==> src/rtl/mem_access.sv <==
`default_nettype none
// ============================================================================
// Module   : mem_access
// Purpose  : Load/store stage between EXE_MEM and MEM_WB. ALU results pass
//            straight through; loads and stores run a req/ack transaction to
//            data memory while stalling the upstream pipeline, and load data
//            is lane-extracted and sign/zero-extended before reaching MEM_WB.
// Ports    :
//   clk_i_MEM_ACC / rst_i_MEM_ACC    stage clock, async active-low reset
//   Wt_Data/Addr/Enable_i_MEM_ACC    ALU result (effective address), rd, we
//   Mem_Rd/Wr/Funct3_i_MEM_ACC       load/store flags and access size/sign
//   St_Data_i_MEM_ACC                store data (rs2)
//   Dmem_*                           data-memory request/acknowledge bus
//   Wt_Data/Addr/Enable_o_MEM_ACC    result to MEM_WB
//   Stall_o_MEM_ACC                  hold PC, IF_ID, ID_EXE and EXE_MEM
//   Misalign_o_MEM_ACC               misaligned-access pulse
//   Bus_Err_o_MEM_ACC                ack-timeout pulse
// Revision : 1.0 - initial release
// ============================================================================
module mem_access #(
    parameter int TIMEOUT_CYC = 255
) (
    input  logic        clk_i_MEM_ACC,
    input  logic        rst_i_MEM_ACC,
    input  logic [31:0] Wt_Data_i_MEM_ACC,
    input  logic [4:0]  Wt_Addr_i_MEM_ACC,
    input  logic        Wt_Enable_i_MEM_ACC,
    input  logic        Mem_Rd_i_MEM_ACC,
    input  logic        Mem_Wr_i_MEM_ACC,
    input  logic [2:0]  Mem_Funct3_i_MEM_ACC,
    input  logic [31:0] St_Data_i_MEM_ACC,
    output logic        Dmem_Req_o,
    output logic        Dmem_We_o,
    output logic [31:0] Dmem_Addr_o,
    output logic [3:0]  Dmem_Be_o,
    output logic [31:0] Dmem_Wdata_o,
    input  logic [31:0] Dmem_Rdata_i,
    input  logic        Dmem_Ack_i,
    output logic [31:0] Wt_Data_o_MEM_ACC,
    output logic [4:0]  Wt_Addr_o_MEM_ACC,
    output logic        Wt_Enable_o_MEM_ACC,
    output logic        Stall_o_MEM_ACC,
    output logic        Misalign_o_MEM_ACC,
    output logic        Bus_Err_o_MEM_ACC
);

    localparam logic [1:0] c_ST_IDLE = 2'd0;
    localparam logic [1:0] c_ST_BUSY = 2'd1;
    localparam logic [1:0] c_ST_DONE = 2'd2;

    localparam logic [7:0] c_TIMEOUT = 8'(TIMEOUT_CYC);

    // ------------------------------------------------------------------
    // State and latched transaction
    // ------------------------------------------------------------------
    logic [1:0]  r_state;
    logic [7:0]  r_cnt;
    logic [31:0] r_addr;
    logic [2:0]  r_funct3;
    logic        r_we;
    logic [3:0]  r_be;
    logic [31:0] r_wdata;
    logic [4:0]  r_wt_addr;
    logic        r_wt_en;
    logic [31:0] r_ld_data;
    logic        r_bus_err;

    // ------------------------------------------------------------------
    // Request decode from the incoming instruction
    // ------------------------------------------------------------------
    logic        w_mem_op;
    logic        w_in_byte;
    logic        w_in_half;
    logic        w_misalign;
    logic        w_idle;
    logic        w_busy;
    logic        w_start;
    logic [3:0]  w_be;
    logic [31:0] w_wdata;

    assign w_mem_op  = Mem_Rd_i_MEM_ACC | Mem_Wr_i_MEM_ACC;
    // Funct3[1:0]: 00 byte, 01 half, anything else is treated as a word.
    assign w_in_byte = (Mem_Funct3_i_MEM_ACC[1:0] == 2'b00);
    assign w_in_half = (Mem_Funct3_i_MEM_ACC[1:0] == 2'b01);

    assign w_misalign = w_in_half ? Wt_Data_i_MEM_ACC[0]
                      : w_in_byte ? 1'b0
                      : (Wt_Data_i_MEM_ACC[1:0] != 2'b00);

    assign w_idle  = (r_state == c_ST_IDLE);
    assign w_busy  = (r_state == c_ST_BUSY);
    // Reset gating keeps the combinational stall/misalign paths quiet while
    // the stage is held in reset with a memory op sitting on its inputs.
    assign w_start = rst_i_MEM_ACC & w_idle & w_mem_op & ~w_misalign;

    always_comb begin
        w_be    = 4'b1111;
        w_wdata = St_Data_i_MEM_ACC;
        if (w_in_byte) begin
            w_be    = 4'b0001 << Wt_Data_i_MEM_ACC[1:0];
            w_wdata = {4{St_Data_i_MEM_ACC[7:0]}};
        end else if (w_in_half) begin
            w_be    = 4'b0011 << Wt_Data_i_MEM_ACC[1:0];
            w_wdata = {2{St_Data_i_MEM_ACC[15:0]}};
        end
    end

    // ------------------------------------------------------------------
    // Load data alignment and extension, using the latched access info
    // ------------------------------------------------------------------
    logic [31:0] w_rd_shift;
    logic [31:0] w_ld_data;

    assign w_rd_shift = Dmem_Rdata_i >> {r_addr[1:0], 3'b000};

    always_comb begin
        w_ld_data = Dmem_Rdata_i;
        case (r_funct3)
            3'b000:  w_ld_data = {{24{w_rd_shift[7]}},  w_rd_shift[7:0]};
            3'b001:  w_ld_data = {{16{w_rd_shift[15]}}, w_rd_shift[15:0]};
            3'b100:  w_ld_data = {24'd0, w_rd_shift[7:0]};
            3'b101:  w_ld_data = {16'd0, w_rd_shift[15:0]};
            default: w_ld_data = Dmem_Rdata_i;
        endcase
    end

    // ------------------------------------------------------------------
    // Timeout: the counter holds the number of BUSY cycles already spent
    // without an ack; reaching TIMEOUT_CYC ends the access with an error.
    // ------------------------------------------------------------------
    logic [7:0] w_cnt_next;
    logic       w_timeout;

    assign w_cnt_next = r_cnt + 8'd1;
    assign w_timeout  = (w_cnt_next == c_TIMEOUT);

    // ------------------------------------------------------------------
    // State machine
    // ------------------------------------------------------------------
    always_ff @(posedge clk_i_MEM_ACC or negedge rst_i_MEM_ACC) begin
        if (!rst_i_MEM_ACC) begin
            r_state   <= c_ST_IDLE;
            r_cnt     <= 8'd0;
            r_addr    <= 32'd0;
            r_funct3  <= 3'd0;
            r_we      <= 1'b0;
            r_be      <= 4'd0;
            r_wdata   <= 32'd0;
            r_wt_addr <= 5'd0;
            r_wt_en   <= 1'b0;
            r_ld_data <= 32'd0;
            r_bus_err <= 1'b0;
        end else begin
            case (r_state)
                c_ST_IDLE: begin
                    if (w_start) begin
                        r_addr    <= Wt_Data_i_MEM_ACC;
                        r_funct3  <= Mem_Funct3_i_MEM_ACC;
                        r_we      <= Mem_Wr_i_MEM_ACC;
                        r_be      <= w_be;
                        r_wdata   <= w_wdata;
                        r_wt_addr <= Wt_Addr_i_MEM_ACC;
                        r_wt_en   <= Wt_Enable_i_MEM_ACC;
                        r_cnt     <= 8'd0;
                        r_bus_err <= 1'b0;
                        r_state   <= c_ST_BUSY;
                    end
                end
                c_ST_BUSY: begin
                    r_cnt <= w_cnt_next;
                    // An ack arriving on the timeout cycle still completes.
                    if (Dmem_Ack_i) begin
                        r_ld_data <= w_ld_data;
                        r_state   <= c_ST_DONE;
                    end else if (w_timeout) begin
                        r_bus_err <= 1'b1;
                        r_state   <= c_ST_DONE;
                    end
                end
                c_ST_DONE: begin
                    r_bus_err <= 1'b0;
                    r_state   <= c_ST_IDLE;
                end
                default: begin
                    r_state <= c_ST_IDLE;
                end
            endcase
        end
    end

    // ------------------------------------------------------------------
    // Memory bus: driven only while the access is outstanding, so an
    // asynchronous reset drops the request without waiting for a clock.
    // ------------------------------------------------------------------
    assign Dmem_Req_o   = w_busy;
    assign Dmem_We_o    = w_busy & r_we;
    assign Dmem_Addr_o  = w_busy ? {r_addr[31:2], 2'b00} : 32'd0;
    assign Dmem_Be_o    = w_busy ? r_be : 4'd0;
    assign Dmem_Wdata_o = w_busy ? r_wdata : 32'd0;

    // ------------------------------------------------------------------
    // Pipeline-side outputs
    // ------------------------------------------------------------------
    assign Stall_o_MEM_ACC    = w_busy | w_start;
    assign Misalign_o_MEM_ACC = rst_i_MEM_ACC & w_idle & w_mem_op & w_misalign;
    assign Bus_Err_o_MEM_ACC  = (r_state == c_ST_DONE) & r_bus_err;

    always_comb begin
        Wt_Data_o_MEM_ACC   = 32'd0;
        Wt_Addr_o_MEM_ACC   = 5'd0;
        Wt_Enable_o_MEM_ACC = 1'b0;
        if (rst_i_MEM_ACC) begin
            case (r_state)
                c_ST_IDLE: begin
                    // Memory ops (aligned or not) present a bubble while in IDLE.
                    Wt_Data_o_MEM_ACC   = Wt_Data_i_MEM_ACC;
                    Wt_Addr_o_MEM_ACC   = Wt_Addr_i_MEM_ACC;
                    Wt_Enable_o_MEM_ACC = Wt_Enable_i_MEM_ACC & ~w_mem_op;
                end
                c_ST_BUSY: begin
                    Wt_Addr_o_MEM_ACC   = r_wt_addr;
                end
                c_ST_DONE: begin
                    Wt_Data_o_MEM_ACC   = r_ld_data;
                    Wt_Addr_o_MEM_ACC   = r_wt_addr;
                    Wt_Enable_o_MEM_ACC = r_wt_en & ~r_we & ~r_bus_err;
                end
                default: begin
                    Wt_Enable_o_MEM_ACC = 1'b0;
                end
            endcase
        end
    end

endmodule
`default_nettype wire

==> config.mk <==
export PLATFORM = asap7
export DESIGN_NAME = mem_access
export DESIGN_NICKNAME = d
export VERILOG_FILES = /design/src/rtl/mem_access.sv
export SDC_FILE = /design/constraint.sdc
export NUM_CORES = 1
export LEC_CHECK = 0
export BUFFER_PORTS_ARGS = -buffer_cell BUFx4_ASAP7_75t_R
export CAP_MARGIN = 25
export CELL_PAD_IN_SITES_DETAIL_PLACEMENT = 0
export CELL_PAD_IN_SITES_GLOBAL_PLACEMENT = 1
export CORE_ASPECT_RATIO = 1.5
export CORE_UTILIZATION = 38
export CORNER = TC
export CTS_CLUSTER_DIAMETER = 10
export DETAILED_ROUTE_END_ITERATION = 8
export PLACE_DENSITY_LB_ADDON = 0.1
export SYNTH_ARGS = -nofsm -noshare
export SYNTH_HDL_FRONTEND = slang
export SYNTH_SLANG_ARGS = --single-unit
==> constraint.sdc <==
# times in ps, capacitances in fF
create_clock -name clk_i_MEM_ACC -period 260 [get_ports clk_i_MEM_ACC]
set_input_delay 52 -clock clk_i_MEM_ACC [delete_from_list [all_inputs] [get_ports clk_i_MEM_ACC]]
set_output_delay 52 -clock clk_i_MEM_ACC [all_outputs]
set_load 5 [all_outputs]
==> results of run 1 <==
## cell usage in the layout, fill, tap and decap left out, types with 5 or more instances in the layout
| cell type | count |
|---|---|
| BUFx3_ASAP7_75t_R | 53 |
| BUFx12f_ASAP7_75t_R | 28 |
| AND3x4_ASAP7_75t_R | 6 |
| BUFx10_ASAP7_75t_R | 17 |
| AND2x2_ASAP7_75t_R | 19 |
| OA211x2_ASAP7_75t_R | 34 |
| AO22x2_ASAP7_75t_R | 37 |
| BUFx4_ASAP7_75t_R | 113 |
| AOI22x1_ASAP7_75t_R | 33 |
| AOI21x1_ASAP7_75t_R | 28 |
| DFFASRHQNx1_ASAP7_75t_R | 121 |
| INVx1_ASAP7_75t_R | 81 |
| TIEHIx1_ASAP7_75t_R | 121 |
| NAND2x1_ASAP7_75t_R | 33 |
| BUFx2_ASAP7_75t_R | 68 |
| OA22x2_ASAP7_75t_R | 7 |
| NAND2x2_ASAP7_75t_R | 5 |
| BUFx6f_ASAP7_75t_R | 155 |
| OA21x2_ASAP7_75t_R | 28 |
| OR3x1_ASAP7_75t_R | 6 |
| AO221x1_ASAP7_75t_R | 9 |
| NOR2x1_ASAP7_75t_R | 25 |
| INVx4_ASAP7_75t_R | 7 |
| AND3x1_ASAP7_75t_R | 20 |
| NOR2x2_ASAP7_75t_R | 90 |
| AO21x1_ASAP7_75t_R | 85 |
## metrics by stage
step           TNS, ps  std cells  area (sq um)  setup slack, ps  hold slack, ps
4_1_cts         -12540       1405           170             -104            3.01
6_report        -16232       1422           174             -101            5.58
2_1_floorplan    -35.6        881           114            -3.69            30.8
3_5_place_dp     -1367       1270           144            -15.5            57.2
5_1_grt         -18341       1422           174             -112           0.225
3_3_place_gp     -1478       1270           144            -18.0            56.8
## cell families (layout without fill, tap and decap cells)
group / after synthesis / after routing / share of synthesized area (%)
compound gates: 268 / 268 / 29.0
buf+inv: 147 / 540 / 8.17
flops: 121 / 121 / 43.8
other cells: 2 / 123 / 0.0836
simple gates: 222 / 222 / 18.9
## layer usage
| metal | routed length [microns] | part of all wire, % | vias to the layer above |
|---|---|---|---|
| M7 | 0 | 0 | - |
| M6 | 0 | 0 | 0 |
| M5 | 163 | 5.0 | 0 |
| M4 | 211 | 6.4 | 145 |
| M3 | 1820 | 55 | 499 |
| M2 | 1090 | 33 | 5148 |
| M1 | - | - | 3475 |
## power groups by stage
stage / logic (mW) / clock network (mW) / registers (mW)
floorplan: 0.770 / 0 / 0.949
global placement: 1.07 / 0 / 0.968
detailed placement: 1.07 / 0 / 0.969
CTS: 1.26 / 0.591 / 0.973
global route: 1.34 / 0.611 / 0.989
finish: 1.29 / 0.585 / 0.976
## critical path, stage by stage, from the launching register on
cell and delay, ps:
DFFASRHQNx1_ASAP7_75t_R 65, BUFx3_ASAP7_75t_R 29, AND3x4_ASAP7_75t_R 31, BUFx12f_ASAP7_75t_R 22
BUFx12f_ASAP7_75t_R 20, AO22x2_ASAP7_75t_R 27, BUFx4f_ASAP7_75t_R 22
## sequential cells by signal (all words and copies together), names as in the netlist
name / flops
r_ld_data: 32
r_cnt: 8
r_wt_addr: 5
r_funct3: 3
r_bus_err: 1
r_be: 4
r_wt_en: 1
r_state: 2
r_addr: 32
r_wdata: 32
r_we: 1
## layout make-up
cell class | instances | area [sq um]
Tie cell | 123 | 5.38
Inverter | 87 | 4.02
Fill cell | 1472 | 95.9
Sequential cell | 121 | 45.9
Multi-Input combinational cell | 490 | 57.1
Clock inverter | 12 | 1.12
Tap cell | 148 | 4.32
Clock buffer | 20 | 3.82
Timing Repair Buffer | 421 | 52.1
## repair_timing
action                     in CTS  in global routing
pin swaps                      63                 47
hold buffers                   66                  0
setup endpoints to repair     185                224
setup buffers                  23                 23
hold endpoints to repair       70                  0
resized for setup             362                 63
cloned                         15                  4
## final timing paths
path,to,slack [ps],start
min in group clk_i_MEM_ACC,r_addr[16]$_DFFE_PN0P_,11,Wt_Data_i_MEM_ACC[16]
max reg2reg,r_addr[24]$_DFFE_PN0P_,-89,r_state[0]$_DFFE_PN0P_
max in group asynchronous,r_wdata[1]$_DFFE_PN0P_,122,rst_i_MEM_ACC
min,r_state[0]$_DFFE_PN0P_,6,rst_i_MEM_ACC
max,Wt_Data_o_MEM_ACC[30],-101,r_state[0]$_DFFE_PN0P_
min reg2reg,r_ld_data[21]$_DFFE_PN0P_,56,r_ld_data[21]$_DFFE_PN0P_
==> qor_table.md, run 1 <==
| Step | Parameter | Value |
|---|---|---|
| outcome | Run status | finished with violations |
| outcome | Violations in the final reports | negative setup slack |
| yosys | Synth cell types | 31 |
| flow run | Max-cap violation count | 0 |
| pwr | Sequential fraction of design power | 34.3% |
| timing | Headroom to the max-slew limit | 29.5% |
| yosys | Instance count of the mapped netlist | 760 |
| routing | Final routed DRC violation total | 0 |
| die | Width of the chip | 15.5 microns |
| routing | Post-detailed-route wirelength per cell | 2.31 microns |
| yosys | Netlist Area Pre-Place | 105 sq um |
| pwr | Part of the power in combinational logic | 45.2% |
| global route | Number of global-route vias before repair | 9015 |
| clock tree | Number of H-tree branching levels | 4 |
| yosys | Most repeated cell in the gate-level netlist after synthesis | DFFASRHQNx1_ASAP7_75t_R |
| placement | Detailed Place HPWL | 2440 microns |
| timing | Total count of max-transition violations in the final report | 0 |
| setup path | Required time of the critical path | 208 ps |
| layout | NumNets Final | 1371 |
| clock tree | Clock tree from TritonCTS | done |
| clock tree | Maximum clock insertion buffer count | 2 |
| pwr | Switching part of the total power | 37.3% |
| routing | Number of detailed-route iterations in the first pass | 3 |
| pwr | Total power density per cell area | 16400 mW/mm^2 |
| global route | M2 demand-to-capacity share in global routing | 22.2% |
| clock tree | Clock Latency Late Sink | 86 ps |
| yosys | YS warnings | 1 |
| yosys | Post-synth top area cell | DFFASRHQNx1_ASAP7_75t_R |
| routing | Via count normalized by instance count | 6.52 |
| timing | Worst Max-Slew Pin Slew | 225 ps |
| routing | Post-route ant nets | 0 |
| die | Initial Utilization | 38.8% |
| yosys | Post-Synthesis Mean Instance Area | 0.138 sq um |
| global route | Busiest metal layer after global routing | M3 |
| timing | Endpoints failing hold | 0 |
| clock tree | CTS Buf Count | 17 |
| layout | Synthesis-to-finish area growth | 66.1% |
| routing | DR iter-0 viols | 285 |
| clock tree | Clock root buffer | BUFx4_ASAP7_75t_R |
| setup path | Endpoint kind of the worst setup timing path | primary output |
| timing | Total setup violations reported at the end of the flow | 218 |
| timing | Fin crit period | 361 ps |
| yosys | Synthesized flop and latch total | 121 |
| yosys | Most instantiated flip-flop cell in the synthesis netlist | DFFASRHQNx1_ASAP7_75t_R |
| placement | Port Buffer Count | 218 |
| yosys | Ranking of synthesized cells by instance count | DFFASRHQNx1_ASAP7_75t_R (121), NOR2x1_ASAP7_75t_R (115), AO21x1_ASAP7_75t_R (85) |
| global route | Wire length of the first global-routing pass | 4980 microns |
| global route | M4 global-route usage | 3.17% |
| yosys | Portion of the post-synthesis area used by sequential elements | 43.8% |
| yosys | Ys async rst share | 100% |
| yosys | Top post-synthesis cells by area | DFFASRHQNx1_ASAP7_75t_R (44%), NOR2x1_ASAP7_75t_R (9.6%), AO21x1_ASAP7_75t_R (7.1%) |
| layout | Fraction of final layout cells with drive strength greater than 1 | 54.5% |
| clock tree | Clock edge transition at the registers on the reported setup and hold paths | 15 ps |
| timing | Post-route setup slack | -101 ps |
| global route | Pin count of the biggest net entering global routing | 67 |
| timing | Setup skew after layout | 6.07 ps |
| timing | Final period util | 139% |
| layout | Final Core Density | 64.4% |
| die | Die Ht | 22.3 microns |
| timing | Max Fclk | 2770 MHz |
| routing | Routed vias | 9267 |
| setup path | Worst setup SP type | flop |
| die | Total Die Area | 347 sq um |
| global route | Total GRT Usage | 11.6% |
| pwr | Share of total power in the clock network | 20.5% |
| setup path | Crit Path Max Fanout | 8 |
| pwr | Total power | 2.85 mW |
| timing | Unrepaired setup endpoints after global routing | true |
| setup path | Arrival time of the worst setup path | 309 ps |
| pwr | Reported net switching power | 1.06 mW |
| placement | GP Congestion | 0.579 |
| global route | GRT Residual Overflow | 0 |
| pwr | LEAKAGE | 171 nW |
| setup path | Length in cells of the worst reg-to-reg path | 12 |
| min path | Hold Path Class | in2async |
| routing | Routed Wire Length | 3290 microns |
| die | I/O pin count | 221 |
| yosys | Area fraction of the dominant cell type after synthesis | 43.8% |
| layout | Number of diodes | 0 |
| pwr | IR Drop Worst-Case VDD | 5.99 mV |
| die | Number of rows in the core area | 74 |
| die | Core region area | 270 sq um |
| global route | M3 usage | 26.2% |
| clock tree | Number of sinks driven by the clock tree | 121 |
| setup path | Worst Setup Path Type | reg2out |
| pwr | P_int | 1.79 mW |
(Power assumes the default switching activity.)
==> run 2, diff against run 1 <==
--- a/config.mk
+++ b/config.mk
@@ -15,6 +15,7 @@
 export CTS_CLUSTER_DIAMETER = 10
 export DETAILED_ROUTE_END_ITERATION = 8
 export PLACE_DENSITY_LB_ADDON = 0.1
+export SETUP_SLACK_MARGIN = 40.0
 export SYNTH_ARGS = -nofsm -noshare
 export SYNTH_HDL_FRONTEND = slang
 export SYNTH_SLANG_ARGS = --single-unit
==> run 2 against run 1 <==
Against the previous run: the run still ends with negative setup slack unresolved; via count fell by 1.7%; hold slack better by 6.2 ps; sequential power shrank 2%; design area shrank 3.2%; critical endpoint is now Wt_Data_o_MEM_ACC[15]; largest cell class unchanged.
==> qor_table.md, run 2 (synthesis gave the netlist of run 1 again) <==
| Step | Parameter | Value | vs previous |
|---|---|---|---|
| outcome | Run status | finished with violations |  |
| outcome | Violations in the final reports | negative setup slack |  |
| routing | Final routed DRC violation total | 0 | unchanged |
| setup path | Endpoint kind of the worst setup timing path | primary output |  |
| pwr | Switching part of the total power | 36.9% | -0.42 points |
| timing | Setup TNS Final | -12264 ps | +3968 ps |
| global route | GRT Residual Overflow | 0 | unchanged |
| layout | Finished layout cell area | 168 sq um | -3.2% |
| clock tree | Maximum clock insertion buffer count | 2 | unchanged |
| global route | Pin count of the biggest net entering global routing | 91 | +36% |
| setup path | Max stage delay on crit path | 74 ps | +9 ps |
| timing | Total setup violations reported at the end of the flow | 219 | +0.46% |
| clock tree | Clock edge transition at the registers on the reported setup and hold paths | 16 ps | about the same |
| routing | Length of routed wiring on M2 | 1060 microns | -3.3% |
| setup path | Most frequent cell on the critical path | BUFx6f_ASAP7_75t_R |  |
| global route | Wire length of the first global-routing pass | 4790 microns | -3.8% |
| placement | Detailed Place HPWL | 2370 microns | -3.1% |
| setup path | Family with the most delay on the worst path | flip-flops |  |
| setup path | Worst setup SP type | flop |  |
| setup path | Required time of the critical path | 208 ps | about the same |
| routing | Post-route ant nets | 0 | unchanged |
| clock tree | Clock root buffer | BUFx4_ASAP7_75t_R |  |
| layout | Area of the multi-input gates | 55.4 sq um | -3.0% |
| layout | Largest registers | r_addr x32, r_ld_data x32, r_wdata x32 |  |
| global route | Number of global-route vias before repair | 8718 | -3.3% |
| clock tree | Clock tree from TritonCTS | done |  |
| layout | NumNets Final | 1355 | -1.2% |
| clock tree | Number of sinks driven by the clock tree | 121 | unchanged |
| routing | Via count normalized by instance count | 6.48 | -0.61% |
| die | Total Die Area | 347 sq um | unchanged |
| setup path | Arrival time of the worst setup path | 310 ps | about the same |
| timing | Post-Route Hold Slack | 11.7 ps | +6.17 ps |
| flow run | Max-cap violation count | 0 | unchanged |
| timing | Post-route setup slack | -102 ps | -0.328 ps |
| layout | Leading cell type in the layout, fill and taps excluded | BUFx4_ASAP7_75t_R |  |
| die | Initial Utilization | 38.8% | unchanged |
| die | Die Ht | 22.3 microns | unchanged |
| setup path | Critical path cell sequence | NAND2x1, NOR2x2, BUFx6f, AO22x2, BUFx6f |  |
| timing | Total count of max-transition violations in the final report | 0 | unchanged |
| pwr | LEAKAGE | 160 nW | -6.3% |
| placement | Area of placed instances | 145 sq um | +0.12% |
| clock tree | Clock Latency Late Sink | 85 ps | about the same |
| die | Core region area | 270 sq um | unchanged |
| clock tree | CTS Buf Count | 17 | unchanged |
| timing | Unrepaired setup endpoints after global routing | true |  |
| layout | Final Core Density | 62.4% | -2.0 points |
| pwr | P_int | 1.77 mW | -1.1% |
| timing | Endpoints failing hold | 0 | unchanged |
| timing | Worst Max-Slew Pin Slew | 207 ps | -18.3 ps |
| routing | DR iter-0 viols | 168 | -41% |
| die | I/O pin count | 221 | unchanged |
| setup path | Slowest stage cell on the critical path | DFFASRHQNx1_ASAP7_75t_R |  |
| timing | Max Fclk | 2770 MHz | about the same |
| setup path | Worst Setup Path Type | reg2out |  |
| pwr | Part of the power in combinational logic | 44.4% | -0.8 points |
| layout | Fill cell instance count of the final layout | 1454 | -1.2% |
| timing | Setup skew after layout | 5.29 ps | -0.783 ps |
| placement | GP Congestion | 0.577 | -0.40% |
| die | Width of the chip | 15.5 microns | unchanged |
| clock tree | Number of H-tree branching levels | 4 | unchanged |
| die | Number of rows in the core area | 74 | unchanged |
| setup path | Crit Path Max Fanout | 10 | +2 |
| pwr | IR Drop Worst-Case VDD | 5.27 mV | -12% |
| pwr | Sequential fraction of design power | 34.2% | about the same |
| routing | Total M4 wirelength after detailed routing | 226 microns | +7.1% |
| routing | Routed Wire Length | 3200 microns | -2.6% |
| layout | Register Area | 45.9 sq um | unchanged |
| setup path | Count of buffer and inverter cells on the critical path | 2 | -2 |
| pwr | Reported net switching power | 1.03 mW | -2.9% |
| timing | Fin crit period | 362 ps | +0.328 ps |
| routing | Routed wl M3 | 1760 microns | -3.6% |
| layout | Number of diodes | 0 | unchanged |
| routing | Post-detailed-route wirelength per cell | 2.28 microns | -1.5% |
| pwr | Total power density per cell area | 16600 mW/mm^2 | +1.5% |
| layout | Top library cells by usage in the layout, fill and taps aside | BUFx4_ASAP7_75t_R (137), BUFx6f_ASAP7_75t_R (121), DFFASRHQNx1_ASAP7_75t_R (121), TIEHIx1_ASAP7_75t_R (121), AO21x1_ASAP7_75t_R (85) |  |
| routing | Routed vias | 9107 | -1.7% |
| layout | Fraction of final layout cells with drive strength greater than 1 | 51.7% | -2.8 points |
| min path | Hold Path Class | in2reg |  |
| routing | Number of detailed-route iterations in the first pass | 4 | +1 |
| pwr | Share of total power in the clock network | 21.4% | +0.9 points |
| layout | Synthesis-to-finish area growth | 60.9% |  |
| global route | Total GRT Usage | 11.1% | -0.50 points |
| timing | Final period util | 139% | about the same |
| placement | Port Buffer Count | 218 | unchanged |
| timing | Headroom to the max-slew limit | 35.3% | +5.7 points |
[run 2: per-stage QoR]
stage | cells | power (mW) | setup slack (ps)
CTS | 1384 | 2.75 | -105
detailed placement | 1269 | 2.05 | -30.2
global route | 1406 | 2.89 | -116
global placement | 1269 | 2.04 | -28.1
floorplan | 881 | 1.74 | -3.69
finish | 1406 | 2.80 | -102
[run 2: area by class of cell]
type                            instances  share of cell area (%)
Multi-Input combinational cell        491                    32.9
Inverter                               87                    2.35
Clock buffer                           21                    2.39
Tap cell                              148                    2.56
Sequential cell                       121                    27.3
Clock inverter                         11                   0.754
Tie cell                              123                    3.20
Timing Repair Buffer                  404                    28.6
[run 2: worst paths after layout]
path                                      startpoint  slack [ps]                        end  cells past startpoint
setup / recovery              r_state[0]$_DFFE_PN0P_        -102      Wt_Data_o_MEM_ACC[15]                      5
min in group asynchronous              rst_i_MEM_ACC          16     r_state[1]$_DFFE_PN0P_                      3
hold reg to reg            r_ld_data[13]$_DFFE_PN0P_          56  r_ld_data[13]$_DFFE_PN0P_                      1
setup reg to reg              r_state[0]$_DFFE_PN0P_         -61  r_ld_data[14]$_DFFE_PN0P_                     12
max in group asynchronous              rst_i_MEM_ACC         143    r_funct3[2]$_DFFE_PN0P_                      4
hold / removal                 Wt_Data_i_MEM_ACC[21]          12     r_addr[21]$_DFFE_PN0P_                      3
[run 2: power groups by stage]
stage | Clock, mW | Sequential (mW) | Combinational, mW
after floorplan | 0 | 0.952 | 0.791
after global placement | 0 | 0.966 | 1.08
after detailed placement | 0 | 0.968 | 1.08
after CTS | 0.608 | 0.957 | 1.18
after global routing | 0.627 | 0.969 | 1.29
final | 0.600 | 0.956 | 1.24
[run 2: repair_timing]
action / in CTS / in global routing
pin swaps: 15 / 47
endpoints found under the hold margin: 82 / 0
setup buffers: 11 / 12
setup endpoints to repair: 230 / 230
gates resized for setup: 193 / 97
gates cloned: 5 / 10
hold buffers: 67 / 0
[run 2: worst min-delay path, stage by stage]
cell	delay [ps]
BUFx2_ASAP7_75t_R	15
BUFx4_ASAP7_75t_R	24
AO21x1_ASAP7_75t_R	21
[run 2: routing by layer]
metal / vias up / share of wire (%) / GRT usage, %
M1: 3444 / - / -
M7: - / 0 / 0
M2: 5035 / 33 / 21.7
M4: 148 / 7.1 / 3.25
M5: 0 / 5.2 / 4.38
M3: 480 / 55 / 24.5
M6: 0 / 0 / 0
==> run 3, diff against run 2 <==
--- a/config.mk
+++ b/config.mk
@@ -16,6 +16,8 @@
 export DETAILED_ROUTE_END_ITERATION = 8
 export PLACE_DENSITY_LB_ADDON = 0.1
 export SETUP_SLACK_MARGIN = 40.0
+export SKIP_LAST_GASP = 1
+export SLEW_MARGIN = 5
 export SYNTH_ARGS = -nofsm -noshare
 export SYNTH_HDL_FRONTEND = slang
 export SYNTH_SLANG_ARGS = --single-unit
==> run 3 against run 2 <==
Against the previous run: the run still ends with negative setup slack unresolved; largest power group unchanged; hold slack better by 0.30 ps; clock skew about the same; critical path depth unchanged; non-clock buffer count up 1; register-to-register slack worse by 2 ps; maximum frequency down 0.33%.
==> qor_table.md, run 3 (synthesis gave the netlist of run 1 again) <==
| Step | Parameter | Value | vs previous |
|---|---|---|---|
| min path | Worst hold path stage count | 3 | unchanged |
| setup path | Worst Setup Path Type | reg2out |  |
| pwr | Reported net switching power | 1.03 mW | -0.16% |
| layout | Final Core Density | 62.1% | -0.26 points |
| setup path | Required time of the critical path | 208 ps | about the same |
| layout | Fill cell instance count of the final layout | 1455 | +0.069% |
| clock tree | Clock root buffer | BUFx4_ASAP7_75t_R |  |
| clock tree | Clock Latency Late Sink | 85 ps | about the same |
| clock tree | Maximum clock insertion buffer count | 2 | unchanged |
| die | Width of the chip | 15.5 microns | unchanged |
| layout | Finished layout cell area | 168 sq um | -0.42% |
| pwr | LEAKAGE | 158 nW | -1.1% |
| pwr | Sequential fraction of design power | 34.2% | about the same |
| global route | Wire length of the first global-routing pass | 4780 microns | -0.25% |
| timing | Total setup violations reported at the end of the flow | 221 | +0.91% |
| routing | Number of detailed-route iterations in the first pass | 4 | unchanged |
| layout | Largest registers | r_addr x32, r_ld_data x32, r_wdata x32 |  |
| setup path | Flop2flop setup slack | -63 ps | -2 ps |
| global route | GRT Residual Overflow | 0 | unchanged |
| global route | M3 usage | 24.7% | +0.19 points |
| timing | Fin crit period | 363 ps | +1.19 ps |
| clock tree | Number of sinks driven by the clock tree | 121 | unchanged |
| setup path | Endpoint kind of the worst setup timing path | primary output |  |
| die | Number of rows in the core area | 74 | unchanged |
| routing | Via count normalized by instance count | 6.49 | +0.13% |
| layout | Fraction of final layout cells with drive strength greater than 1 | 51.7% | about the same |
| setup path | Length in cells of the worst reg-to-reg path | 12 | unchanged |
| pwr | Switching part of the total power | 36.9% | about the same |
| setup path | Worst setup SP type | flop |  |
| timing | Final period util | 140% | +0.46 points |
| global route | M2 demand-to-capacity share in global routing | 21.4% | -0.21 points |
| die | Die Ht | 22.3 microns | unchanged |
| timing | Setup skew after layout | 5.33 ps | +0.0346 ps |
| die | Total Die Area | 347 sq um | unchanged |
| clock tree | Clock edge transition at the registers on the reported setup and hold paths | 16 ps | about the same |
| routing | Post-detailed-route wirelength per cell | 2.28 microns | -0.13% |
| timing | Post-route setup slack | -103 ps | -1.19 ps |
| timing | Unrepaired setup endpoints after global routing | true |  |
| routing | Post-route ant nets | 0 | unchanged |
| routing | DR iter-0 viols | 205 | +22% |
| pwr | Part of the power in combinational logic | 44.3% | about the same |
| setup path | Arrival time of the worst setup path | 311 ps | about the same |
| setup path | Critical path cell sequence | NAND2x1, NOR2x2, BUFx6f, AO22x2, BUFx4 |  |
| layout | Number of diodes | 0 | unchanged |
| layout | Top library cells by usage in the layout, fill and taps aside | BUFx4_ASAP7_75t_R (154), DFFASRHQNx1_ASAP7_75t_R (121), TIEHIx1_ASAP7_75t_R (121) |  |
| outcome | Run status | finished with violations |  |
| routing | Routed vias | 9125 | +0.20% |
| layout | Filler-free cell count of the finished design | 1407 | +0.071% |
| timing | Setup TNS Final | -12243 ps | +20.9 ps |
| setup path | Max stage delay on crit path | 75 ps | about the same |
| placement | Port Buffer Count | 218 | unchanged |
| global route | M4 global-route usage | 3.29% | +0.045 points |
| clock tree | Number of H-tree branching levels | 4 | unchanged |
| global route | Number of global-route vias before repair | 8695 | -0.26% |
| clock tree | Clock tree from TritonCTS | done |  |
| routing | Final routed DRC violation total | 0 | unchanged |
| timing | Endpoints failing hold | 0 | unchanged |
| die | I/O pin count | 221 | unchanged |
| pwr | P_int | 1.76 mW | -0.20% |
| timing | Worst Max-Slew Pin Slew | 213 ps | +5.65 ps |
| min path | Hold Path Class | in2reg |  |
| flow run | Max-cap violation count | 0 | unchanged |
| timing | Max Fclk | 2760 MHz | -0.33% |
| timing | Headroom to the max-slew limit | 33.5% | -1.8 points |
| timing | Total count of max-transition violations in the final report | 0 | unchanged |
| placement | Area of placed instances | 145 sq um | unchanged |
| layout | Synthesis-to-finish area growth | 60.2% |  |
| die | Initial Utilization | 38.8% | unchanged |
| setup path | Slowest stage cell on the critical path | DFFASRHQNx1_ASAP7_75t_R |  |
| pwr | IR Drop Worst-Case VDD | 4.92 mV | -6.7% |
| placement | # placed instances | 1269 | unchanged |
| pwr | Total power density per cell area | 16700 mW/mm^2 | +0.24% |
| setup path | Crit Path Max Fanout | 11 | +1 |
| layout | Leading cell type in the layout, fill and taps excluded | BUFx4_ASAP7_75t_R |  |
| placement | Detailed Place HPWL | 2370 microns | unchanged |
| global route | Pin count of the biggest net entering global routing | 91 | unchanged |
| placement | GP Congestion | 0.577 | unchanged |
| outcome | Violations in the final reports | negative setup slack |  |
| clock tree | CTS Buf Count | 17 | unchanged |
| die | Core region area | 270 sq um | unchanged |
| global route | Busiest metal layer after global routing | M3 |  |
| routing | Routed Wire Length | 3200 microns | about the same |
| timing | Post-Route Hold Slack | 12.0 ps | +0.298 ps |
| pwr | Share of total power in the clock network | 21.5% | about the same |
| layout | NumNets Final | 1356 | +0.074% |
| global route | Total GRT Usage | 11.1% | -0.024 points |
-- run 3: cell count changes in the layout (fill, tap and decap cells not counted), sizes merged --
cell / previous run / this run
BUF: 425 / 426
-- run 3: critical path, delay by kind of cell, from the launching register on --
kind / cells / cell delay, ps
flops: 1 / 75
simple gates: 2 / 59
buf+inv: 2 / 57
compound gates: 1 / 29
-- run 3: final timing paths --
check / start / end
setup / recovery: r_state[0]$_DFFE_PN0P_ / Wt_Data_o_MEM_ACC[21]
hold / removal: Wt_Data_i_MEM_ACC[31] / r_addr[31]$_DFFE_PN0P_
setup reg to reg: r_state[1]$_DFFE_PN0P_ / r_ld_data[5]$_DFFE_PN0P_
hold reg to reg: r_ld_data[13]$_DFFE_PN0P_ / r_ld_data[13]$_DFFE_PN0P_
max in group asynchronous: rst_i_MEM_ACC / r_funct3[2]$_DFFE_PN0P_
min in group asynchronous: rst_i_MEM_ACC / r_state[1]$_DFFE_PN0P_
-- run 3: power by group through the flow --
stage / Sequential, mW / Clock (mW) / Combinational (mW)
floorplan: 0.952 / 0 / 0.791
finish: 0.956 / 0.601 / 1.24
global route: 0.969 / 0.627 / 1.29
CTS: 0.957 / 0.608 / 1.16
global placement: 0.966 / 0 / 1.08
detailed placement: 0.968 / 0 / 1.08
-- run 3: cell type report --
type,instances,area [sq um],area share (%)
tie,123,5.38,3.21
timing repair buffer,405,47.4,28.3
clock buffer,21,4.02,2.40
clock inverter,11,1.27,0.757
inverter,87,3.95,2.36
sequential,121,45.9,27.4
multi-input combinational,491,55.4,33.1
tap,148,4.32,2.58
-- run 3: layer usage --
layer | vias up | wire length (microns)
M2 | 5047 | 1070
M3 | 489 | 1760
M1 | 3446 | -
M5 | 0 | 153
M4 | 143 | 211
M7 | - | 0
M6 | 0 | 0
-- run 3: repair_timing --
item | 4_1_cts | 5_1_grt
gates cloned | 5 | 8
setup buffers | 11 | 15
gates resized for setup | 128 | 124
pin swaps | 9 | 29
endpoints found under the setup margin | 230 | 230
hold endpoints to repair | 82 | 0
hold buffers | 67 | 0
-- run 3: stage by stage --
| step | power (mW) | worst slack [ps] |
|---|---|---|
| floorplan | 1.74 | -3.69 |
| CTS | 2.73 | -105 |
| finish | 2.79 | -103 |
| global placement | 2.04 | -28.1 |
| detailed placement | 2.05 | -30.2 |
| global route | 2.89 | -116 |
